[config.mk]
export PLATFORM = asap7
export DESIGN_NAME = ir_fetch_stage
export DESIGN_NICKNAME = d
export VERILOG_FILES = /design/src/rtl/ir_fetch_stage.sv
export SDC_FILE = /design/constraint.sdc
export NUM_CORES = 1
export LEC_CHECK = 0
export ABC_AREA = 1
export BUFFER_PORTS_ARGS = -buffer_cell BUFx4_ASAP7_75t_R
export CAP_MARGIN = 10
export CORE_UTILIZATION = 25
export CORNER = WC
export CTS_BUF_LIST = BUFx2_ASAP7_75t_R BUFx4_ASAP7_75t_R BUFx8_ASAP7_75t_R
export DETAILED_ROUTE_END_ITERATION = 12
export MAX_ROUTING_LAYER = M5
export PLACE_DENSITY = 0.59
export SYNTH_ARGS = -nofsm -noshare
export SYNTH_HDL_FRONTEND = slang
export SYNTH_SLANG_ARGS = --single-unit
[constraint.sdc]
# times in ps, capacitances in fF
create_clock -name clk -period 490 [get_ports clk]
set_clock_uncertainty 15 [all_clocks]
set_input_delay 73.5 -clock clk [delete_from_list [all_inputs] [get_ports clk]]
set_output_delay 73.5 -clock clk [all_outputs]
set_load 0.5 [all_outputs]
[src/rtl/ir_fetch_stage.sv]
// ---------------------------------------------------------------------------
// ir_fetch_stage
//
// Instruction-register stage sitting directly behind the instruction memory
// of the multicycle datapath. A fetch request (ir_write) captures the PC,
// waits out the memory read latency, then registers the memory word and its
// decoded MIPS fields. The result is offered downstream with valid/ready.
// A retired-instruction counter and a sticky overrun flag are also kept.
//
// Parameters
//   MEM_LATENCY  cycles from accepted ir_write to mem_data valid (1..7)
//   COUNT_W      width of instr_count
//
// Ports
//   clk, reset     single clock, synchronous active-high reset
//   ir_write       fetch request (PC presented to memory this cycle)
//   pc             PC captured with an accepted request
//   mem_data       memory data-out word
//   ready          downstream accepts the held instruction
//   valid          instr/pc_tag/fields are valid and held
//   instr, pc_tag  captured word and its PC
//   opcode..jaddr  registered decode of instr
//   busy           a new request would be dropped this cycle
//   overrun        sticky: a request was dropped
//   instr_count    completed handshakes, wraps modulo 2^COUNT_W
// ---------------------------------------------------------------------------
module ir_fetch_stage #(
    parameter int MEM_LATENCY = 1,
    parameter int COUNT_W     = 16
) (
    input  logic               clk,
    input  logic               reset,
    input  logic               ir_write,
    input  logic [31:0]        pc,
    input  logic [31:0]        mem_data,
    input  logic               ready,
    output logic               valid,
    output logic [31:0]        instr,
    output logic [31:0]        pc_tag,
    output logic [5:0]         opcode,
    output logic [4:0]         rs,
    output logic [4:0]         rt,
    output logic [4:0]         rd,
    output logic [4:0]         shamt,
    output logic [5:0]         funct,
    output logic [31:0]        imm_sext,
    output logic [25:0]        jaddr,
    output logic               busy,
    output logic               overrun,
    output logic [COUNT_W-1:0] instr_count
);

    localparam logic [1:0] ST_IDLE = 2'd0;
    localparam logic [1:0] ST_WAIT = 2'd1;
    localparam logic [1:0] ST_FULL = 2'd2;

    // Countdown reload: a value of zero means mem_data is sampled on the
    // very next edge, so MEM_LATENCY=1 loads 0.
    localparam logic [2:0] LAT_LOAD = 3'(MEM_LATENCY - 1);

    localparam logic [COUNT_W-1:0] COUNT_ONE = {{(COUNT_W-1){1'b0}}, 1'b1};

    logic [1:0]         state_q,    state_d;
    logic [2:0]         lat_q,      lat_d;
    logic [31:0]        instr_q,    instr_d;
    logic [31:0]        pc_tag_q,   pc_tag_d;
    logic [5:0]         opcode_q,   opcode_d;
    logic [4:0]         rs_q,       rs_d;
    logic [4:0]         rt_q,       rt_d;
    logic [4:0]         rd_q,       rd_d;
    logic [4:0]         shamt_q,    shamt_d;
    logic [5:0]         funct_q,    funct_d;
    logic [31:0]        imm_sext_q, imm_sext_d;
    logic [25:0]        jaddr_q,    jaddr_d;
    logic               overrun_q,  overrun_d;
    logic [COUNT_W-1:0] count_q,    count_d;

    logic handshake;
    logic accept;
    logic drop;

    // A request in FULL is only taken when the held word leaves in the
    // same cycle; anywhere else outside IDLE it is dropped.
    assign handshake = (state_q == ST_FULL) && ready;
    assign accept    = ir_write && ((state_q == ST_IDLE) || handshake);
    assign drop      = ir_write && !accept;

    always_comb begin
        state_d    = state_q;
        lat_d      = lat_q;
        instr_d    = instr_q;
        pc_tag_d   = pc_tag_q;
        opcode_d   = opcode_q;
        rs_d       = rs_q;
        rt_d       = rt_q;
        rd_d       = rd_q;
        shamt_d    = shamt_q;
        funct_d    = funct_q;
        imm_sext_d = imm_sext_q;
        jaddr_d    = jaddr_q;
        count_d    = count_q;
        overrun_d  = overrun_q | drop;

        if (accept) begin
            pc_tag_d = pc;
            lat_d    = LAT_LOAD;
        end

        case (state_q)
            ST_IDLE: begin
                if (accept) begin
                    state_d = ST_WAIT;
                end
            end
            ST_WAIT: begin
                if (lat_q != 3'd0) begin
                    lat_d = lat_q - 3'd1;
                end else begin
                    // Fields are decoded from the same word that lands in
                    // instr, so they can never disagree with it.
                    instr_d    = mem_data;
                    opcode_d   = mem_data[31:26];
                    rs_d       = mem_data[25:21];
                    rt_d       = mem_data[20:16];
                    rd_d       = mem_data[15:11];
                    shamt_d    = mem_data[10:6];
                    funct_d    = mem_data[5:0];
                    imm_sext_d = {{16{mem_data[15]}}, mem_data[15:0]};
                    jaddr_d    = mem_data[25:0];
                    state_d    = ST_FULL;
                end
            end
            ST_FULL: begin
                if (handshake) begin
                    count_d = count_q + COUNT_ONE;
                    state_d = accept ? ST_WAIT : ST_IDLE;
                end
            end
            default: begin
                state_d = ST_IDLE;
            end
        endcase
    end

    always_ff @(posedge clk) begin
        if (reset) begin
            state_q    <= ST_IDLE;
            lat_q      <= 3'd0;
            instr_q    <= 32'd0;
            pc_tag_q   <= 32'd0;
            opcode_q   <= 6'd0;
            rs_q       <= 5'd0;
            rt_q       <= 5'd0;
            rd_q       <= 5'd0;
            shamt_q    <= 5'd0;
            funct_q    <= 6'd0;
            imm_sext_q <= 32'd0;
            jaddr_q    <= 26'd0;
            overrun_q  <= 1'b0;
            count_q    <= '0;
        end else begin
            state_q    <= state_d;
            lat_q      <= lat_d;
            instr_q    <= instr_d;
            pc_tag_q   <= pc_tag_d;
            opcode_q   <= opcode_d;
            rs_q       <= rs_d;
            rt_q       <= rt_d;
            rd_q       <= rd_d;
            shamt_q    <= shamt_d;
            funct_q    <= funct_d;
            imm_sext_q <= imm_sext_d;
            jaddr_q    <= jaddr_d;
            overrun_q  <= overrun_d;
            count_q    <= count_d;
        end
    end

    assign valid       = (state_q == ST_FULL);
    assign busy        = (state_q == ST_WAIT) || ((state_q == ST_FULL) && !ready);
    assign instr       = instr_q;
    assign pc_tag      = pc_tag_q;
    assign opcode      = opcode_q;
    assign rs          = rs_q;
    assign rt          = rt_q;
    assign rd          = rd_q;
    assign shamt       = shamt_q;
    assign funct       = funct_q;
    assign imm_sext    = imm_sext_q;
    assign jaddr       = jaddr_q;
    assign overrun     = overrun_q;
    assign instr_count = count_q;

endmodule

## Yosys cells after proc, flatten, opt, wreduce, memory -nomap -nowiden

Index checks and enable logic that the tools add are counted.

- $add $sub $neg: 2
- Equal/unequal tests: 5
- Multiplexer cells: 8
- Bitwise logic cells: 2
- Reduce and logical (&&, ||, !) cells: 13

Operator list:

| operator | number |
|---|---|
| $add 16x1->16 const B | 1 |
| $mux 3 | 3 |
| $mux 2 | 3 |
| $pmux 2 s3 | 1 |
| $logic_and 1x1->1 | 4 |
| $ne 2x2->1 const B | 2 |
| $reduce_and 2->1 | 2 |
| $reduce_and 3->1 | 1 |
| $reduce_bool 3->1 | 1 |
| $sub 3x1->3 const B | 1 |
| $eq 2x1->1 const B | 1 |
| $eq 2x2->1 const B | 1 |
| $logic_not 1->1 | 2 |
| $logic_not 2->1 | 1 |
| $logic_or 1x1->1 | 2 |
| $ne 2x1->1 const B | 1 |
| $mux 1 | 1 |
| $not 1->1 | 1 |
| $or 1x1->1 | 1 |

- Flip-flop bits (word level): 160
- Input port bits: 68
- Output and inout bits: 173

## Longest topological paths before layout

Gate-level depths: netlist of run 1.

- Depth in word-level cells: 7
- Gate-level depth with buffers: 9
- Depth with buffers taken out: 7

## Worst setup path after synthesis of run 1

Ideal clock, no wire load.

- Path type: register to register
- From: register state_q[0]
- To: register instr_q[15] (netlist: instr[15])
- Data arrival time: 347.9 ps
- Required time: 448.1 ps
- Path slack: 100.2 ps
- Cell stages (with the launch flop): 10
- Buffers on the path: 3
- Cell sequence: DFFHQNx1 -> INVx4 -> NAND2x2 -> INVx3 -> AND2x4 -> BUFx12f -> BUFx12f -> NAND2x1 -> OA211x2 -> BUFx6f

- Cells in the longest elaborated chain, start to end: 2

RTL lines:

| element | RTL line | source |
|---|---|---|
| start: declaration | 63 | `logic [1:0] state_q, state_d;` |
| start signal: assignment | 162 | `state_q <= state_d;` |
| $eq 2x1->1 | 109 | `case (state_q)` |
| $reduce_and 2->1 (no source line) | - |  |
| end signal: assignment | 164 | `instr_q <= instr_d;` |
| end: declaration | 65 | `logic [31:0] instr_q, instr_d;` |

No other way between the ends.
A chain may end at the register's enable or synchronous reset.

## Worst setup path in the final report of run 1

- From: register state_q[0]
- To: output port busy

- Cells in the longest elaborated chain, start to end: 3

RTL lines:

| element | RTL line | source |
|---|---|---|
| $eq 2x2->1 | 180 | `assign busy = (state_q == ST_WAIT) \|\| ((state_q == ST_FULL) && !ready);` |
| $logic_and 1x1->1 | 180 |  |
| $logic_or 1x1->1 (*) | 180 |  |
| end: declaration | 48 | `output logic busy,` |

Every way passes the cells marked *; elsewhere a longest branch is shown, timed or not.

==> impl_metrics.toml, run 1 <==
[power]
ir_drop_mv = 1.34
powerDensity_nw_per_um2 = 4390
leakage_uw = 1.35

[clock_network]
clk_path_buf_depth = 2
ctsHtreeMaxLevel = 3
insertion_delay_ps = 94
cts_resized = 0
clock-sinks = 86
clk_pin_slew_ps = 40
cts_tree = "built"
cts_made_buffers = 9
root_buffer = "BUFx4"

[setup_path]
cp_max_fo = 6
critical_path_class = "reg -> out"
path_cells = "INVx4, NAND2x2, INVx3, AO21x1, BUFx4"
crit_path_start_kind = "flip-flop"
cp-end-kind = "output pin"
cp.required_ps = 402
worst-path-buf-inv = 3
crit_path_max_incr_delay_ps = 115
cp_top_family = "flip-flops"
cp_slowest_cell = "DFFHQNx1"
arrival_ps = 369

[timing]
setup_viol = 0
slew_violations = 0
setup_ws_ps = 32.1
fmax_mhz = 2180
min_period_ps = 458
worst_pin_slew_ps = 189
setup_tns_ps = 0
final_hold_viol_count = 0
grt_setup_unrepaired = "no"
fin_crit_sh_pct = 93.5
relSlewSlack_pct = 40.8
worst_hold_slack_ps = 26.4

[detailed_routing]
drc = 0
via_count = 4647
wl_per_cell_um = 1.74
viasPerCell = 5.49
drtPass1Iterations = 4
antenna_left = 0
drtIter0Drc = 51
wirelength_mm = 1.48

[placement]
dp.cells = 797
place_congestion = 0.553
dp_slack_ps = 79.1
port_buffers = 240
dp_hpwl_mm = 1.14

[cells_and_area]
nNetsFinal = 789
final_common_cell = "BUFx4"
final_cells = 846
area_delta_synth_final_pct = 28.6
num_antenna_cells = 0
drive_gt1_share_pct = 57.9
fillers = 1245
mostFrequentLayoutCells = "BUFx4 (249), INVx1 (126), DFFHQNx1 (86)"

[yosys]
syn_nets = 643
ys_seq_area_share_pct = 37.6
yosys_warnings = 1
synthesis.area_um2 = 66.7
syn-instance-count = 575
ys_ff_latch = 86
synth_cell_types = 27
syn_area_per_cell_um2 = 0.116

[grt]
grt-ovfl-total = 0
grt_usage_pct = 6.91
grt_max_degree = 34
grt_pass1_wl_mm = 2.29
grt_pass1_vias = 4387

[hold_path]
hp-class = "in -> reg"

[run]
drv_cap = 0

[floorplanning]
start_util_pct = 25.2
ioPinCount = 241
dieArea_um2 = 336
die_w_um = 18.3
dieHeight_um = 18.3
coreArea_um2 = 264
row_count = 60

[outcome]
outcome = "completed"
logic make-up after synthesis:
| family | share of synthesized area, % |
|---|---|
| buf+inv | 29.7 |
| compound gates | 19.2 |
| simple gates | 13.5 |
| flops | 37.6 |
flip-flops by register name, indices dropped and copies added (netlist names):
signal and count:
state_q 2, lat_q 3, instr 32, instr_count 16, pc_tag 32, overrun 1
metrics by stage:
| step | util (%) | area, um2 | total power (uW) |
|---|---|---|---|
| after floorplan | - | 66.7 | 252 |
| after global placement | 30.9 | 81.7 | 281 |
| after detailed placement | 30.9 | 81.7 | 281 |
| after CTS | 31.9 | 84.2 | 380 |
| after global routing | 32.5 | 85.8 | 392 |
| final | 32.5 | 85.8 | 377 |
routing by layer:
layer | track usage, % | routed length (um) | up-vias
M1 | - | - | 1917
M2 | 11.8 | 610 | 2307
M3 | 9.04 | 600 | 324
M4 | 3.32 | 184 | 99
M5 | 2.28 | 80 | 0
M6 | - | 0 | 0
M7 | - | 0 | -
synth_stat cells, drive strengths merged:
library cell | n | area share [%]
BUF | 146 | 21
AND4 | 1 | 0.15
NOR2 | 20 | 2.8
NOR3 | 2 | 0.48
AND3 | 11 | 1.6
NAND2 | 47 | 6.3
DFFHQN | 86 | 38
NAND3 | 3 | 1.1
OA21 | 72 | 11
AOI21 | 2 | 0.35
INV | 131 | 8.7
OR3 | 2 | 0.26
OA211 | 34 | 5.9
AND2 | 5 | 0.74
OAI21 | 5 | 0.87
AO21 | 8 | 1.0
what timing repair did:
action,4_1_cts,5_1_grt
setup buffers,0,0
hold buffers,12,21
endpoints found under the hold margin,12,21
worst min-delay path: stages:
cell	delay [ps]
BUFx2	19
BUFx4	34
AO21x1	23
NOR2x1	12
final timing paths:
check                                    start                           end  slack, ps  depth (start not counted)
hold reg to reg   instr_count[13]$_SDFFE_PP0P_  instr_count[13]$_SDFFE_PP0P_         70                          1
setup / recovery       state_q[0]$_SDFFE_PP0P_                          busy         32                          5
hold / removal                           reset   instr_count[6]$_SDFFE_PP0P_         26                          4
setup reg to reg       state_q[1]$_SDFFE_PP0P_       pc_tag[23]$_SDFFE_PP0P_         74                          6
layout make-up:
cell class | count | area (um2) | area share [%]
multi-input cells | 212 | 21.8 | 25.5
well taps | 120 | 3.50 | 4.08
repair buffers | 281 | 27.8 | 32.4
inverters | 131 | 5.86 | 6.83
clock buffers | 12 | 1.34 | 1.56
clock inverters | 4 | 0.365 | 0.425
flip-flops and latches | 86 | 25.1 | 29.2
power breakdown:
group / internal (uW) / switching [uW] / total [uW] / leakage (uW)
combinational: 63.2 / 33.4 / 97.7 / 1.09
sequential: 176 / 3.00 / 179 / 0.233
clock: 41.8 / 58.4 / 100 / 0.0284
total: 281 / 94.8 / 377 / 1.35
No activity file was read; power rests on OpenSTA's default activity.
==> inputs of run 2 (changes only) <==
--- a/config.mk
+++ b/config.mk
@@ -12,7 +12,6 @@
 export CORNER = WC
 export CTS_BUF_LIST = BUFx2_ASAP7_75t_R BUFx4_ASAP7_75t_R BUFx8_ASAP7_75t_R
 export DETAILED_ROUTE_END_ITERATION = 12
-export MAX_ROUTING_LAYER = M5
 export PLACE_DENSITY = 0.59
 export SYNTH_ARGS = -nofsm -noshare
 export SYNTH_HDL_FRONTEND = slang
==> run 2 against run 1 <==
Effect of this change: via count increased by 0.11%; first-iteration DRC count increased by 31%; sequential cell count unchanged; combinational power about the same; routed wire length decreased by 0.68%; utilization about the same; critical path depth unchanged; global-route usage decreased by 1.7 points; cell area decreased by 0.15%; setup slack improved by 0.32 ps; critical endpoint unchanged; largest power group unchanged; highest routed layer unchanged.
==> impl_metrics.toml, run 2 (synthesis gave the netlist of run 1 again) <==
[clock_network]
clk_pin_slew_ps = 40
cts_resized = 0
cts_made_buffers = 9
clock-sinks = 86
ctsHtreeMaxLevel = 3
cts_tree = "built"
clk_path_buf_depth = 2
insertion_delay_ps = 94
root_buffer = "BUFx4"

[hold_path]
min-delay-start = "reset"
hp-class = "in -> reg"
min_to = "instr_count[6]$_SDFFE_PP0P_"
hold_depth = 4

[timing]
setup_tns_ps = 0
worst_pin_slew_ps = 191
final_hold_viol_count = 0
setup_viol = 0
relSlewSlack_pct = 40.4
min_period_ps = 458
slew_violations = 0
fmax_mhz = 2190
grt_setup_unrepaired = "no"
fin_crit_sh_pct = 93.4

[floorplanning]
dieArea_um2 = 336
dieHeight_um = 18.3
start_util_pct = 25.2
ioPinCount = 241
die_w_um = 18.3
row_count = 60
coreArea_um2 = 264

[setup_path]
r2r-end = "pc_tag[25]$_SDFFE_PP0P_"
reg2reg_slack_ps = 77
cp.required_ps = 402
r2r-start = "state_q[1]$_SDFFE_PP0P_"
rr_worst_depth = 6
cp_slowest_cell = "DFFHQNx1"
crit_path_start_kind = "flip-flop"
path_cells = "INVx4, NAND2x2, INVx3, AO21x1, BUFx4"
critical_path_class = "reg -> out"
cp_max_fo = 6
crit_path_max_incr_delay_ps = 115
cp_top_family = "flip-flops"
worst-path-buf-inv = 3
arrival_ps = 369
cp-end-kind = "output pin"

[detailed_routing]
antenna_left = 0
wirelength_mm = 1.47
route.m4.wl_um = 196
wl_m3_um = 576
wl_per_cell_um = 1.73
via_count = 4652
drt-m2-wl_um = 616
drtPass1Iterations = 2
drtIter0Drc = 67
viasPerCell = 5.51
drc = 0

[placement]
port_buffers = 240
place_congestion = 0.530
dp_hpwl_mm = 1.14
placement.cell_area_um2 = 81.8

[run]
drv_cap = 0

[outcome]
outcome = "completed"

[cells_and_area]
drive_gt1_share_pct = 57.8
nNetsFinal = 789
mostFrequentLayoutCells = "BUFx4 (249), INVx1 (126), DFFHQNx1 (86)"
final_common_cell = "BUFx4"
final_area_um2 = 85.6
num_antenna_cells = 0
area_delta_synth_final_pct = 28.4

[grt]
grt_usage_pct = 5.26
grt_pass1_vias = 4353
grt_pass1_wl_mm = 2.27
grt_max_degree = 34
grt-ovfl-total = 0

[power]
leakage_uw = 1.35
ir_drop_mv = 1.10
powerDensity_nw_per_um2 = 4320
==> run 2: per-layer routing <==
metal	GRT usage, %	vias up	share of wire (%)
M1	-	1915	-
M2	11.9	2302	42
M3	8.61	333	39
M4	3.52	102	13
M5	2.27	0	5.1
M6	0	0	0
M7	0	-	0
==> run 2: final cells by class <==
cell class	count	area (um2)
fillers	1241	179
repair buffers	281	27.9
flip-flops and latches	86	25.1
multi-input cells	212	21.8
inverters	131	5.86
well taps	120	3.50
clock buffers	12	1.24
clock inverters	3	0.248
==> run 2: repair_timing <==
action                    in CTS  in global routing
setup buffers                  0                  0
hold buffers                   2                 31
hold endpoints to repair       2                 31
==> run 2: how the worst max path moves through the flow <==
stage	startpoint	to	slack, ps	cells past startpoint
floorplan	state_q[0]$_SDFFE_PP0P_	instr[15]$_SDFFE_PP0P_	100	9
global placement	state_q[1]$_SDFFE_PP0P_	pc_tag[25]$_SDFFE_PP0P_	80	6
detailed placement	state_q[1]$_SDFFE_PP0P_	pc_tag[24]$_SDFFE_PP0P_	81	6
CTS	state_q[0]$_SDFFE_PP0P_	busy	26	5
global route	state_q[0]$_SDFFE_PP0P_	busy	12	5
finish	state_q[0]$_SDFFE_PP0P_	busy	32	5
==> run 2: worst reg2reg max path, delay by kind of cell, from the launching register on <==
family / cells / stage delay (ps)
buf+inv: 2 / 100
flops: 1 / 109
simple gates: 1 / 21
compound gates: 3 / 151
==> run 2: metrics by stage <==
step	worst slack, ps	hold slack (ps)	total power (uW)	instances	util [%]
floorplan	100	65.7	252	575	-
global route	12.4	19.5	384	845	32.4
CTS	26.0	0.120	372	814	31.6
finish	32.4	27.2	370	845	32.4
detailed placement	81.2	68.4	281	797	30.9
global placement	79.5	69.2	281	797	30.9
==> run 2: power breakdown <==
| part | total, uW | internal [uW] | switching, uW |
|---|---|---|---|
| Combinational | 97.6 | 63.4 | 33.2 |
| Clock | 93.1 | 36.7 | 56.4 |
| Sequential | 179 | 176 | 3.03 |
| Total | 370 | 276 | 92.6 |
==> inputs of run 3 (changes only) <==
--- a/config.mk
+++ b/config.mk
@@ -8,11 +8,11 @@
 export ABC_AREA = 1
 export BUFFER_PORTS_ARGS = -buffer_cell BUFx4_ASAP7_75t_R
 export CAP_MARGIN = 10
-export CORE_UTILIZATION = 25
+export CORE_UTILIZATION = 50
 export CORNER = WC
 export CTS_BUF_LIST = BUFx2_ASAP7_75t_R BUFx4_ASAP7_75t_R BUFx8_ASAP7_75t_R
 export DETAILED_ROUTE_END_ITERATION = 12
-export PLACE_DENSITY = 0.59
+export PLACE_DENSITY = 0.84
 export SYNTH_ARGS = -nofsm -noshare
 export SYNTH_HDL_FRONTEND = slang
 export SYNTH_SLANG_ARGS = --single-unit
==> run 3 against run 2 <==
Effect of this change: routed wire length decreased by 5.1%; power hardly changed; maximum frequency about the same; largest cell class unchanged; cell area decreased by 1.3%; register-to-register slack got worse by 12 ps; die area fell by 45%; count of clock-buffer cells in the layout shrank 2; critical path depth did not move; final cell count fell by 4.3%.
==> impl_metrics.toml, run 3 (synthesis gave the netlist of run 1 again) <==
[power]
ir_drop_mv = 2.11
leakage_uw = 1.35
netSwitchingFraction_pct = 26.0
p_int_uw = 272
powerDensity_nw_per_um2 = 4380
power_switching_uw = 96.3
clkPwrFrac_pct = 25.2
pwr-share-comb_pct = 26.5
seqPwrFrac_pct = 48.4

[placement]
placement.cell_area_um2 = 80.6
port_buffers = 240
dp_hpwl_mm = 1.10
place_congestion = 0.551
dp_slack_ps = 72.5

[clock_network]
holdBufCountCts = 0
root_buffer = "BUFx4"
cts_tree = "built"
insertion_delay_ps = 95
clock-sinks = 86
cts_made_buffers = 9
cts_resized = 0
clk_pin_slew_ps = 41
clk_path_buf_depth = 2
ctsHtreeMaxLevel = 3
cts_setup_buffers = 0

[grt]
grt_pass1_vias = 4534
grt-ovfl-total = 0
grt_max_degree = 35
grt_usage_pct = 8.94
grt_pass1_wl_mm = 2.12

[setup_path]
r2r-start = "state_q[1]$_SDFFE_PP0P_"
cp_top_family = "flip-flops"
cp_max_fo = 6
critical_path_class = "reg -> out"
worst-path-buf-inv = 3
crit_start = "state_q[0]$_SDFFE_PP0P_"
cp.required_ps = 402
arrival_ps = 370
path_cells = "INVx4, NAND2x2, INVx3, AO21x1, BUFx4"
cp_slowest_cell = "DFFHQNx1"
crit_path_max_incr_delay_ps = 114
crit_path_start_kind = "flip-flop"
cp-end-kind = "output pin"

[timing]
relSlewSlack_pct = 42.8
setup_ws_ps = 31.9
slew_violations = 0
setup_viol = 0
min_period_ps = 458
fmax_mhz = 2180
fin_crit_sh_pct = 93.5
setup_tns_ps = 0
worst_pin_slew_ps = 183
final_hold_viol_count = 0
grt_setup_unrepaired = "no"

[outcome]
outcome = "completed"

[hold_path]
min-delay-start = "reset"
hp-class = "in -> reg"

[run]
drv_cap = 0

[cells_and_area]
final_common_cell = "BUFx4"
drive_gt1_share_pct = 57.8
mostFrequentLayoutCells = "BUFx4 (249), INVx1 (126), DFFHQNx1 (86)"
fillers = 630
num_antenna_cells = 0
final_area_um2 = 84.5
nNetsFinal = 788
area_delta_synth_final_pct = 26.7

[detailed_routing]
drtPass1Iterations = 2
wl_per_cell_um = 1.72
wirelength_mm = 1.39
via_count = 4797
drc = 0
viasPerCell = 5.93
antenna_left = 0
drtIter0Drc = 80

[floorplanning]
coreArea_um2 = 130
dieArea_um2 = 184
row_count = 42
start_util_pct = 51.1
ioPinCount = 241
die_w_um = 13.6
dieHeight_um = 13.6
-- run 3: cell count changes in the layout (fill, tap and decap cells not counted) --
cell	delta
INVx3	+2
INVx4	-1
BUFx3	+2
BUFx2	-2
INVx5	+2
INVx6	+1
BUFx5	-2
INVx2	-1
BUFx8	-1
-- run 3: final cells by class --
type	count	area (um2)	share of cell area, %
clock buffers	10	0.991	1.17
inverters	131	5.86	6.93
clock inverters	6	0.569	0.673
multi-input cells	212	21.8	25.8
well taps	84	2.45	2.90
flip-flops and latches	86	25.1	29.7
repair buffers	280	27.7	32.8
-- run 3: metal layers --
layer,GRT usage (%),wire length (um)
M6,0,0
M4,5.50,198
M7,0,0
M3,16.3,602
M5,3.76,83
M2,18.7,506
-- run 3: power by group through the flow --
stage	registers, uW	logic [uW]	clock network (uW)
2_1_floorplan	186	66.0	0
5_1_grt	179	103	100
4_1_cts	179	95.3	94.6
3_3_place_gp	186	93.4	0
6_report	179	97.9	93.1
3_5_place_dp	186	94.9	0
-- run 3: path summary, 6_finish.rpt --
kind | end | slack [ps] | cells past startpoint
worst min register to register | instr_count[13]$_SDFFE_PP0P_ | 69 | 1
worst max register to register | pc_tag[25]$_SDFFE_PP0P_ | 65 | 6
worst max-delay path | busy | 32 | 5
worst min-delay path | instr_count[6]$_SDFFE_PP0P_ | 27 | 4
-- run 3: per-stage QoR --
| step | hold WS, ps | total power (uW) | utilization (%) | instances |
|---|---|---|---|---|
| finish | 27.0 | 370 | 64.8 | 809 |
| global route | 20.0 | 383 | 64.8 | 809 |
| CTS | 1.44 | 369 | 63.0 | 776 |
| detailed placement | 69.2 | 281 | 61.8 | 760 |
| global placement | 69.3 | 279 | 61.8 | 760 |
| floorplan | 65.7 | 252 | - | 575 |
-- run 3: worst min-delay path, stage by stage --
cell and delay (ps):
BUFx2 19, BUFx4 34, AO21x1 23, NOR2x1 12
